[src/rtl/alu_op_controller.sv]
// alu_op_controller: one-at-a-time sequencer in front of the 32-bit ALU.
// Accepts an operation over valid/ready, holds the ALU select/operands for
// the operation's latency, then presents the registered result over a
// valid/ready response port and counts completed responses.
//
// state   | meaning
// --------+--------------------------------------------------------------
// IDLE    | ready for a request; ALU lines keep their last values
// EXEC    | ALU lines held; wait counter runs down to its terminal count
// RESP    | response presented; held until the consumer takes it
module alu_op_controller #(
    parameter int MOD_CYCLES = 34,
    parameter int CNT_W      = 16
) (
    input  logic             clk,
    input  logic             reset,
    input  logic             req_valid,
    output logic             req_ready,
    input  logic [2:0]       req_op,
    input  logic [31:0]      req_a,
    input  logic [31:0]      req_b,
    output logic [2:0]       alu_sel,
    output logic [31:0]      alu_a,
    output logic [31:0]      alu_b,
    input  logic [31:0]      alu_result,
    output logic             rsp_valid,
    input  logic             rsp_ready,
    output logic [31:0]      rsp_result,
    output logic [2:0]       rsp_op,
    output logic             rsp_divzero,
    output logic             busy,
    output logic [CNT_W-1:0] op_count
);

    localparam logic [1:0] ST_IDLE = 2'd0;
    localparam logic [1:0] ST_EXEC = 2'd1;
    localparam logic [1:0] ST_RESP = 2'd2;

    localparam logic [2:0] OP_MOD   = 3'd7;
    localparam logic [7:0] MOD_LOAD = 8'(MOD_CYCLES);
    localparam logic [7:0] ONE_LOAD = 8'd1;

    logic [1:0] state;
    logic [7:0] wait_cnt;
    logic [7:0] wait_load;
    logic       accept;
    logic       wait_done;
    logic       handshake;
    logic       div_zero;

    assign accept    = (state == ST_IDLE) && req_valid;
    assign wait_done = (state == ST_EXEC) && (wait_cnt == 8'd1);
    assign handshake = (state == ST_RESP) && rsp_ready;

    // Divide-by-zero is judged on the latched operands, not the live request.
    assign div_zero = (alu_sel == OP_MOD) && (alu_b == 32'd0);

    // Only a MOD with a real divisor waits on the clocked unit; a zero
    // divisor is answered immediately with a forced result.
    always_comb begin
        wait_load = ONE_LOAD;
        if ((req_op == OP_MOD) && (req_b != 32'd0)) begin
            wait_load = MOD_LOAD;
        end
    end

    // Sequencing FSM: IDLE -> EXEC on accept, EXEC -> RESP at terminal count,
    // RESP -> IDLE on the response handshake.
    always_ff @(posedge clk or posedge reset) begin
        if (reset) begin
            state <= ST_IDLE;
        end else begin
            case (state)
                ST_IDLE: if (accept)    state <= ST_EXEC;
                ST_EXEC: if (wait_done) state <= ST_RESP;
                ST_RESP: if (handshake) state <= ST_IDLE;
                default:                state <= ST_IDLE;
            endcase
        end
    end

    // Latency timer: loaded on accept, counts down in EXEC, cleared on exit.
    always_ff @(posedge clk or posedge reset) begin
        if (reset) begin
            wait_cnt <= 8'd0;
        end else if (accept) begin
            wait_cnt <= wait_load;
        end else if (wait_done) begin
            wait_cnt <= 8'd0;
        end else if (state == ST_EXEC) begin
            wait_cnt <= wait_cnt - 8'd1;
        end
    end

    // ALU drive lines change only on an accept edge and are otherwise held.
    always_ff @(posedge clk or posedge reset) begin
        if (reset) begin
            alu_sel <= 3'd0;
            alu_a   <= 32'd0;
            alu_b   <= 32'd0;
        end else if (accept) begin
            alu_sel <= req_op;
            alu_a   <= req_a;
            alu_b   <= req_b;
        end
    end

    // Response capture at terminal count; held through RESP until taken.
    always_ff @(posedge clk or posedge reset) begin
        if (reset) begin
            rsp_result  <= 32'd0;
            rsp_op      <= 3'd0;
            rsp_divzero <= 1'b0;
        end else if (wait_done) begin
            rsp_result  <= div_zero ? 32'd0 : alu_result;
            rsp_op      <= alu_sel;
            rsp_divzero <= div_zero;
        end
    end

    // Completed-response counter, free-running wrap.
    always_ff @(posedge clk or posedge reset) begin
        if (reset) begin
            op_count <= '0;
        end else if (handshake) begin
            op_count <= op_count + CNT_W'(1);
        end
    end

    assign req_ready = (state == ST_IDLE);
    assign rsp_valid = (state == ST_RESP);
    assign busy      = (state != ST_IDLE);

endmodule

[config.mk]
export PLATFORM = ihp-sg13g2
export DESIGN_NAME = alu_op_controller
export DESIGN_NICKNAME = d
export VERILOG_FILES = /design/src/rtl/alu_op_controller.sv
export SDC_FILE = /design/constraint.sdc
export NUM_CORES = 1
export LEC_CHECK = 0
export BUFFER_PORTS_ARGS = -buffer_cell sg13g2_buf_2
export CORE_ASPECT_RATIO = 1.4
export CORE_MARGIN = 20
export CORE_UTILIZATION = 55
export CTS_BUF_LIST = sg13g2_buf_2
export CTS_CLUSTER_DIAMETER = 200
export DETAILED_ROUTE_END_ITERATION = 6
export PLACE_DENSITY = 0.85
export REMOVE_ABC_BUFFERS = 1
export SYNTH_ARGS = -nofsm -noshare
export SYNTH_HDL_FRONTEND = slang
export SYNTH_SLANG_ARGS = --single-unit
[constraint.sdc]
create_clock -name clk -period 7.94 [get_ports clk]
set_clock_uncertainty 0.15 [all_clocks]
set_input_delay 1.191 -clock clk [delete_from_list [all_inputs] [get_ports clk]]
set_output_delay 1.191 -clock clk [all_outputs]
set_load 0.1 [all_outputs]
==> results by group, run 1 <==
STA
  – Slew margin rel.: around 85%
  – Final Worst Setup Slack: 5.44 ns
  – Minimum clock period: 2.50 ns
  – RSZ-0062 raised after global routing: no
  – Slew Viols, Final: 0
  – Final period util: 31.5%
  – Setup TNS: 0 ns
  – FMAX: ~400 MHz
  – Tightest Pin Transition: around 0.39 ns
  – Max-fanout violation count: 1
  – Final setup fails: 0
  – Hold Vio Cnt, Final: 0

Synthesis
  – Post-synth top area share: 62.9%
  – Mapped cell area: 0.0100 mm²
  – Mean Syn Cell Area: about 23 µm²
  – Area leader, netlist: dfrbpq_1
  – Largest cells by area after synthesis: dfrbpq_1 (63%), mux2_1 (13%), a22oi_1 (3.7%)
  – Dominant synthesized flop cell: dfrbpq_1
  – YS warnings: 1
  – Top post-synthesis cells by count: dfrbpq_1 (129), mux2_1 (71), nand2_1 (44)
  – Most numerous cell in the Yosys netlist: dfrbpq_1
  – Flops & latches, synth: around 130
  – Post-synthesis sequential area ratio: roughly 63%
  – Distinct cells, synth: 30
  – Post-synthesis cell count: approximately 440

Floorplan
  – Num tapcells: 0
  – Std cell rows: 41
  – Die footprint: ~0.031 mm²
  – I/O Pins: ~230
  – Starting Density: between 50% and 60%
  – Height of the chip: about 200 µm
  – DIE WIDTH: ~150 µm
  – Core footprint: around 0.018 mm²

CTS
  – Hold-fix buffers at CTS: 0
  – Postcts setup bufs: 0
  – PostCTS Resize Cnt: 0
  – CTS tree: built
  – Clock Path Buffers: 3
  – Count of clock tree sinks: 129
  – Worst-skew pair later-pin latency: ~0.41 ns
  – CTS clock-pin slew for the worst setup and hold paths: approximately 0.050 ns
  – Total CTS buffers: 49
  – CTS H-tree lvls: 5
  – Clk root buf: buf_2

Drt
  – Drt pass-1 iters: 4
  – Routed vias/inst: roughly 6
  – Via count: 4412
  – Post-DRT Antenna Nets: 0
  – Residual DRC: 0
  – Final WL: roughly 23 mm
  – Starting DRT DRC Count: approximately 250
  – DR WL/cell: 31.2 µm

Pwr
  – Worst IR Drop VDD: 4530 µV
  – P_leak: approximately 400 nW
  – PwrDens: roughly 250 mW/mm²
  – Design Power: roughly 0.003 W

Worst setup path
  – Arr. time, crit path: ~1.2 ns
  – CP Class: reg -> out
  – Critical path's slowest cell: dfrbpq_1
  – Crit path largest cell delay: approximately 0.26 ns
  – CP Max Fanout: 7
  – Worst Setup Start Kind: register
  – Setup crit end kind: output pin
  – CP cell instances: nand2b_1, inv_1, buf_2
  – CP Data Required Time: ~6.6 ns

Place
  – Post-DP HPWL: roughly 19 mm
  – Post-place setup slack: roughly 5.3 ns
  – Placed cell count: a little under 700
  – I/O Buffers: 224
  – Placed Area: around 0.012 mm²
  – Final GP Congestion: 0.617

Final layout
  – Fill count: ~790
  – Synth-to-layout area growth: 25.0%
  – Nets: between 800 and 900
  – Post-Layout Cell Count: 736
  – Inserted Diodes: 0
  – Share of cells above drive strength 1: 38.0%
  – Finished Cell Area: approximately 0.013 mm²

Global route
  – Global-route wire length before repair: roughly 34 mm
  – Total track usage: about a tenth
  – Total grt overflow: 0
  – Number of global-route vias before repair: roughly 4700
  – Initial antenna violation count: 0
  – Largest net degree at the start of global routing: 17

Min path
  – Min-Delay Path Class: reg -> reg

Status
  – Status: complete, but fails checks
  – Failing checks: fanout limit

Job
  – Max-cap viol count: 0
[report_power, final]
group,switching (W),internal [W]
Clock,0.000153,0.000121
Sequential,0.000124,0.00126
Combinational,0.00111,0.000321
Total,0.00139,0.00171
[critical path, delay by kind of cell (launching register included)]
| family | cells | cell delay, ns |
|---|---|---|
| buffers and inverters | 2 | 0.34 |
| flip-flops | 1 | 0.26 |
| AND/OR/NAND/NOR | 1 | 0.16 |
[cell families (layout without fill, tap and decap cells)]
logic type	after synthesis	in the layout	synth area share [%]
AND/OR/NAND/NOR	142	142	13.3
flip-flops	129	129	62.9
multiplexers	72	72	13.0
AO/OA/AOI/OAI	44	44	4.61
buffers and inverters	34	333	3.87
XOR/XNOR	16	16	2.31
[layout make-up]
type	instances	area, µm²	area share (%)
Clock buffer	49	445	3.54
Clock inverter	1	5.44	0.0434
Inverter	7	38.1	0.304
Multi-Input combinational cell	274	3340	26.6
Sequential cell	129	6320	50.3
Timing Repair Buffer	276	2410	19.2
[stage by stage]
stage          hold slack [ns]  utilization, %
6_report                 0.139            71.2
5_1_grt                  0.146            71.2
4_1_cts                  0.140            71.2
3_5_place_dp             0.124            68.7
3_3_place_gp             0.123            68.7
2_1_floorplan            0.118               -
[state kept, by name, summed over array words and instances, names as in the netlist]
name and count:
op_count 16, rsp_op 3, rsp_result 32, wait_cnt 8, state 2, alu_b 32
rsp_divzero 1, alu_a 32, alu_sel 3
[layer usage]
metal   vias to the layer above  global-route usage [%]  part of all wire [%]  wire [µm]
Metal1                     2235                       -                     -          -
Metal2                     2060                    26.7                    56      12800
Metal3                      117                    14.2                    40       9280
Metal4                        0                   0.420                   3.7        850
Metal5                        -                       0                     0          0
[placed cells by master, fill, tap and decap left out, drive strengths merged]
cell type	instances
xnor2	13
or4	2
nor4	17
inv	8
a21o	1
nand2b	36
nand3	10
nand4	7
a21oi	1
buf	325
nor2	5
dfrbpq	129
and4	2
xor2	3
nand3b	1
nand2	45
or3	2
and2	4
nor2b	3
nor3	5
or2	3
mux2	72
a22oi	34
o21ai	8
[path summary, 6_finish.rpt]
check | end | from | slack [ns] | depth (start not counted)
worst max-delay path | rsp_valid | state[1] | 5.44 | 3
worst min-delay path | op_count[15] | op_count[15] | 0.14 | 1
worst max register to register | rsp_result[11] | alu_b[21] | 5.96 | 7
worst min register to register | op_count[15] | op_count[15] | 0.14 | 1
max in group asynchronous | alu_b[6] | reset | 5.74 | 6
min in group asynchronous | alu_a[24] | reset | 0.96 | 2
Note: power is estimated with default switching activity, not from simulation.
==> run 2, diff against run 1 <==
Settings changed: ABC_AREA set to 1, CORE_UTILIZATION 55 to 51, PLACE_DENSITY 0.85 to 0.79.
Clock period 7.94 ns to 2.3 ns, I/O delays scaled along.
==> results by group, run 2 <==
STA
  – Setup TNS: 0 ns (unchanged)
  – Minimum clock period: 1.55 ns
  – FMAX: roughly 650 MHz
  – Slew margin rel.: 89.8% (was 84.6%)
  – Max-fanout violation count: 1 (unchanged)
  – Tightest Pin Transition: 0.256 ns (was 0.386 ns)
  – Hold Vio Cnt, Final: 0 (unchanged)
  – RSZ-0062 raised after global routing: no (unchanged)
  – Final period util: 67.2%
  – Final setup fails: 0 (unchanged)
  – Slew Viols, Final: 0 (unchanged)

Final layout
  – Synth-to-layout area growth: 41.4% (was 25.0%)
  – Inserted Diodes: 0 (unchanged)
  – Commonest cells after routing, fill and taps aside: buf_2 (273), nand2_1 (150), dfrbpq_1 (129) (was buf_2 (273), dfrbpq_1 (129), mux2_1 (71))
  – Largest registers: alu_a: 32 flops, alu_b: 32 flops, rsp_result: 32 flops (unchanged)
  – Commonest non-fill, non-tap cell in the layout: buf_2 (unchanged)
  – Post-layout util: 74.6% (was 71.2%)
  – Nets: 1070 (was 840)
  – Share of cells above drive strength 1: 29.2% (was 38.0%)

CTS
  – CTS clock-pin slew for the worst setup and hold paths: 0.05 ns (about the same)
  – Clock Path Buffers: 3 (unchanged)
  – CTS H-tree lvls: 5 (unchanged)
  – Count of clock tree sinks: 129 (unchanged)
  – Total CTS buffers: 49 (unchanged)
  – Hold-fix buffers at CTS: 100 (was 0)
  – Worst-skew pair later-pin latency: 0.41 ns (about the same)
  – CTS tree: built (unchanged)
  – PostCTS Resize Cnt: 0 (unchanged)
  – Clk root buf: buf_2 (unchanged)
  – Postcts setup bufs: 0 (unchanged)

Synthesis
  – Flops & latches, synth: 129 (unchanged)
  – Area leader, netlist: dfrbpq_1 (unchanged)
  – Post-synth top area share: 61.9% (was 62.9%)
  – Post-synthesis cell count: 563 (was 437)
  – Largest cells by area after synthesis: dfrbpq_1 (62%), nand2_1 (11%), mux2_1 (6.0%) (was dfrbpq_1 (63%), mux2_1 (13%), a22oi_1 (3.7%))
  – Mean Syn Cell Area: 18.1 µm² (was 23.0 µm²)
  – Mapped cell area: 0.0102 mm² (was 0.0100 mm²)
  – Top post-synthesis cells by count: nand2_1 (150), dfrbpq_1 (129), inv_1 (52) (was dfrbpq_1 (129), mux2_1 (71), nand2_1 (44))
  – Dominant synthesized flop cell: dfrbpq_1 (unchanged)
  – Post-synthesis sequential area ratio: 61.9% (was 62.9%)
  – Most numerous cell in the Yosys netlist: nand2_1 (was dfrbpq_1)
  – YS warnings: 1 (unchanged)
  – Distinct cells, synth: 27 (was 30)

Global route
  – Total grt overflow: 0 (unchanged)
  – Number of global-route vias before repair: 5681 (was 4666)
  – Largest net degree at the start of global routing: 17 (unchanged)
  – Total track usage: 11.8% (was 9.94%)
  – Initial antenna violation count: 0 (unchanged)
  – Global-route wire length before repair: 43.2 mm (was 34.1 mm)

Floorplan
  – Die footprint: 0.0331 mm² (was 0.0308 mm²)
  – Height of the chip: 207 µm (was 200 µm)
  – Num tapcells: 0 (unchanged)
  – DIE WIDTH: 160 µm (was 154 µm)
  – Starting Density: 52.8% (was 57.0%)
  – Std cell rows: 43 (was 41)
  – Core footprint: 0.0193 mm² (was 0.0176 mm²)
  – I/O Pins: 225 (unchanged)

Drt
  – Residual DRC: 0 (unchanged)
  – Metal4 wire length: 1.36 mm (was 850 µm)
  – DRT Metal2 WL: 16.5 mm (was 12.8 mm)
  – Routed vias/inst: 5.75 (was 5.99)
  – DR WL/cell: 30.2 µm (was 31.2 µm)
  – DR WL Metal3: 11.4 mm (was 9.28 mm)
  – Final WL: 29.2 mm (was 22.9 mm)
  – Drt pass-1 iters: 4 (unchanged)
  – Via count: 5552 (was 4412)
  – Post-DRT Antenna Nets: 0 (unchanged)
  – Starting DRT DRC Count: 404 (was 254)

Worst setup path
  – Worst Path Buf+Inv: 1 (was 2)
  – Worst Setup Start Kind: register (unchanged)
  – Critical path's slowest cell: buf_2 (was dfrbpq_1)
  – CP cell instances: nor2_1, buf_2 (was nand2b_1, inv_1, buf_2)
  – Arr. time, crit path: 1.05 ns (was 1.16 ns)
  – CP Data Required Time: 1.80 ns (was 6.60 ns)
  – Crit path largest cell delay: 0.27 ns (was 0.26 ns)
  – CP Max Fanout: 3 (was 7)
  – Setup crit end kind: output pin (unchanged)
  – R2r worst-path depth: 8 (was 7)
  – CP Class: reg -> out (unchanged)
  – Delay-heaviest family, CP: buffers and inverters (unchanged)
  – WP depth: 2 (was 3)

Min path
  – Min-Delay Path Class: reg -> reg (unchanged)
  – Hold Path Cell Cnt: 1 (unchanged)

Pwr
  – Worst IR Drop VDD: 13200 µV (was 4530 µV)
  – P_leak: 435 nW (was 400 nW)
  – PwrDens: 774 mW/mm² (was 246 mW/mm²)

Job
  – Max-cap viol count: 0 (unchanged)

Status
  – Failing checks: fanout limit (unchanged)
  – Status: complete, but fails checks (unchanged)

Place
  – I/O Buffers: 224 (unchanged)
  – Final GP Congestion: 0.608 (was 0.617)
  – Post-DP HPWL: 19.0 mm (was 18.6 mm)
run 2: through the flow:
stage | total power (W) | setup WS, ns | hold slack [ns] | instances | instance area [µm²]
final | 0.0112 | 0.754 | 0.143 | 966 | 14400
after global routing | 0.0115 | 0.603 | 0.132 | 966 | 14400
after CTS | 0.0110 | 0.763 | 0.143 | 966 | 14400
after detailed placement | 0.00999 | 0.732 | 0.134 | 816 | 12400
after global placement | 0.00988 | 0.808 | 0.122 | 816 | 12400
after floorplan | 0.00889 | -1.49 | 0.141 | 539 | 9930
run 2: logic make-up after synthesis:
logic type	after synthesis	synth area share (%)
compound gates	46	4.12
xor+xnor	13	1.85
buf+inv	78	5.81
flops	129	61.9
mux	34	6.04
simple gates	263	20.3
run 2: final timing paths:
kind / startpoint / to / slack, ns
max: state[0] / req_ready / 0.75
min in group asynchronous: reset / alu_a[16] / 0.15
max in group asynchronous: reset / rsp_result[15] / 1.19
min: op_count[15] / op_count[15] / 0.14
min reg2reg: op_count[15] / op_count[15] / 0.14
max reg2reg: state[0] / rsp_result[15] / 0.77
run 2: power breakdown:
| group | internal, W | switching, W | total, W |
|---|---|---|---|
| registers | 0.00438 | 0.000454 | 0.00483 |
| clock network | 0.000419 | 0.000570 | 0.000989 |
| logic | 0.00116 | 0.00419 | 0.00535 |
run 2: worst reg2reg max path: stages (launching register included):
cell      delay, ns
dfrbpq_1       0.22
inv_4          0.04
nor2_2         0.15
inv_4          0.07
nor3_2         0.21
buf_1          0.21
buf_1          0.18
nand3_1        0.14
nand2_1        0.05
run 2: final cells by class:
cell class                      instances  area, µm²
Timing Repair Buffer                  377       4070
Clock buffer                           49        445
Inverter                               54        305
Sequential cell                       129       6320
Multi-Input combinational cell        356       3300
Clock inverter                          1       5.44
Fill cell                             762       4910
run 2: per-layer routing:
metal,track usage [%],part of all wire (%),vias up
Metal1,-,-,2699
Metal2,33.6,56,2643
Metal3,15.5,39,210
Metal4,0.728,4.7,0
Metal5,0,0,-
==> run 3, diff against run 2 <==
Settings changed: ABC_AREA 1 to 0.
Clock period 2.3 ns to 1.44 ns, I/O delays scaled along.
==> results by group, run 3 (synthesis results as in run 1) <==
Pwr
  – P_leak: 432 nW (was 435 nW)
  – PwrDens: 1200 mW/mm² (was 774 mW/mm²)
  – Worst IR Drop VDD: 23000 µV (was 13200 µV)
  – Design Power: 0.0175 W (was 0.0112 W)

STA
  – Tightest Pin Transition: 0.265 ns (was 0.256 ns)
  – Final setup fails: 0 (unchanged)
  – Slew Viols, Final: 0 (unchanged)
  – Final period util: a little over nine tenths
  – Slew margin rel.: 89.4% (was 89.8%)
  – FMAX: 740 MHz
  – Hold Vio Cnt, Final: 0 (unchanged)
  – Minimum clock period: between 1 and 1.5 ns
  – Max-fanout violation count: 1 (unchanged)

Place
  – Final GP Congestion: 0.612 (was 0.608)
  – Placed cell count: 699 (was 816)
  – I/O Buffers: 224 (unchanged)
  – Post-DP HPWL: 18.6 mm (was 19.0 mm)

Floorplan
  – Starting Density: 52.3% (was 52.8%)
  – DIE WIDTH: 159 µm (was 160 µm)
  – Std cell rows: 43 (unchanged)
  – Die footprint: 0.0327 mm² (was 0.0331 mm²)
  – Core footprint: 0.0192 mm² (was 0.0193 mm²)
  – Height of the chip: 206 µm (was 207 µm)
  – Num tapcells: 0 (unchanged)
  – I/O Pins: 225 (unchanged)

Job
  – Max-cap viol count: 0 (unchanged)

Final layout
  – Inserted Diodes: 0 (unchanged)
  – Commonest cells after routing, fill and taps aside: buf_2 (284), dfrbpq_1 (127), dlygate4sd3_1 (101) (was buf_2 (273), nand2_1 (150), dfrbpq_1 (129))
  – Synth-to-layout area growth: 45.7% (was 41.4%)
  – Commonest non-fill, non-tap cell in the layout: buf_2 (unchanged)
  – Largest registers: alu_a: 32 flops, alu_b: 32 flops, rsp_result: 32 flops (unchanged)
  – Post-Layout Cell Count: 860 (was 966)
  – Fill count: 711 (was 762)
  – Nets: 964 (was 1070)
  – Share of cells above drive strength 1: 36.3% (was 29.2%)

Worst setup path
  – Reg2reg end: rsp_result[19] (was rsp_result[15])
  – CP cell instances: or4_1, nor4_2, buf_8, buf_1, buf_8, nand2_1, a22oi_1 (was nor2_1, buf_2)
  – R2r worst-path depth: 7 (was 8)
  – CP Class: reg -> reg (was reg -> out)
  – Delay-heaviest family, CP: simple AND/OR/NAND/NOR gates (was buffers and inverters)
  – Worst R2R Setup Slack: 0.09 ns (was 0.77 ns)
  – Worst Setup Start Kind: register (unchanged)
  – CP Max Fanout: 8 (was 3)
  – Arr. time, crit path: 1.48 ns (was 1.05 ns)
  – FF-to-FF Start: wait_cnt[4] (was state[0])
  – Crit path largest cell delay: 0.22 ns (was 0.27 ns)
  – Setup crit end kind: register (was output pin)
  – Worst Path Buf+Inv: 3 (was 1)
  – Most repeated library cell on the critical path: buf_8
  – CP Data Required Time: 1.57 ns (was 1.80 ns)
  – Critical path's slowest cell: or4_1 (was buf_2)

Drt
  – Routed vias/inst: 5.92 (was 5.75)
  – Residual DRC: 0 (unchanged)
  – DR WL/cell: 32.1 µm (was 30.2 µm)
  – Drt pass-1 iters: 4 (unchanged)
  – Post-DRT Antenna Nets: 0 (unchanged)
  – Starting DRT DRC Count: 312 (was 404)
  – Via count: 5092 (was 5552)
  – Final WL: 27.6 mm (was 29.2 mm)

Global route
  – Initial antenna violation count: 0 (unchanged)
  – Total track usage: 11.3% (was 11.8%)
  – Global-route wire length before repair: 40.6 mm (was 43.2 mm)
  – Number of global-route vias before repair: 5257 (was 5681)
  – Largest net degree at the start of global routing: 17 (unchanged)
  – Total grt overflow: 0 (unchanged)

CTS
  – Clk root buf: buf_2 (unchanged)
  – Count of clock tree sinks: 129 (unchanged)
  – CTS tree: built (unchanged)
  – Worst-skew pair later-pin latency: 0.43 ns (was 0.41 ns)
  – CTS clock-pin slew for the worst setup and hold paths: 0.05 ns (about the same)
  – Total CTS buffers: 49 (unchanged)
  – Clock Path Buffers: 3 (unchanged)
  – CTS H-tree lvls: 5 (unchanged)

Status
  – Status: complete, but fails checks (unchanged)
  – Failing checks: fanout limit (unchanged)

Min path
  – Min-Delay Path Class: in -> async (was reg -> reg)
## run 3: cell count changes in the layout (fill, tap and decap cells not counted), sizes merged, moves of 4 or more
| cell | change |
|---|---|
| mux2 | +38 |
| a22oi | +34 |
| a21oi | -8 |
| buf | +22 |
| nand3 | -30 |
| nand2 | -107 |
| nor4 | +13 |
| o21ai | -28 |
| inv | -47 |
| nor2 | -41 |
| xnor2 | +4 |
| nand2b | +33 |
## run 3: layout make-up
class	count	area [µm²]	share of cell area, %
flip-flops and latches	129	6320	43.2
multi-input cells	274	3370	23.0
repair buffers	400	4440	30.4
inverters	7	45.4	0.310
clock inverters	1	5.44	0.0372
clock buffers	49	445	3.04
## run 3: how the worst max path moves through the flow
stage	slack, ns	to	cells past startpoint	startpoint
final	0.09	rsp_result[19]	7	wait_cnt[4]
after global placement	0.08	rsp_result[8]	7	wait_cnt[3]
after CTS	0.005	rsp_valid	4	state[1]
after floorplan	-1.97	alu_b[20]	4	state[0]
after global routing	-0.007	rsp_valid	4	state[0]
after detailed placement	-0.06	rsp_result[19]	7	wait_cnt[3]
## run 3: metrics by stage
step | utilization, % | hold slack, ns | setup TNS (ns) | instance area [µm²] | worst slack [ns]
2_1_floorplan | - | 0.118 | -369.02 | 9690 | -1.97
3_3_place_gp | 64.2 | 0.120 | 0 | 12300 | 0.0767
3_5_place_dp | 64.2 | 0.134 | -0.0707 | 12300 | -0.0554
4_1_cts | 75.4 | 0.0952 | 0 | 14500 | 0.00495
5_1_grt | 76.2 | 0.0634 | -0.00669 | 14600 | -0.00669
6_report | 76.2 | 0.102 | 0 | 14600 | 0.0893
## run 3: metal layers
| metal | global-route usage [%] | routed length (µm) | vias up |
|---|---|---|---|
| Metal2 | 32.3 | 15800 | 2436 |
| Metal4 | 1.20 | 1550 | 0 |
| Metal5 | 0 | 0 | - |
| Metal1 | - | - | 2483 |
| Metal3 | 14.4 | 10200 | 173 |
## run 3: timing repair
action / 4_1_cts / 5_1_grt
gates cloned: 0 / 0
pin swaps: 1 / 6
setup endpoints to repair: 6 / 37
resized for setup: 6 / 17
endpoints found under the hold margin: 111 / 0
setup buffers: 3 / 7
hold buffers: 101 / 0
## run 3: power breakdown
part / total (W) / switching, W / internal (W)
clock network: 0.00156 / 0.000894 / 0.000669
registers: 0.00769 / 0.000730 / 0.00696
logic: 0.00825 / 0.00624 / 0.00202
total: 0.0175 / 0.00786 / 0.00965
## run 3: worst reg2reg max path, stage delays in order (launching register included)
cell	delay [ns]
dfrbpq_1	0.20
or4_1	0.22
nor4_2	0.13
buf_8	0.12
buf_1	0.13
buf_8	0.11
nand2_1	0.07
a22oi_1	0.10
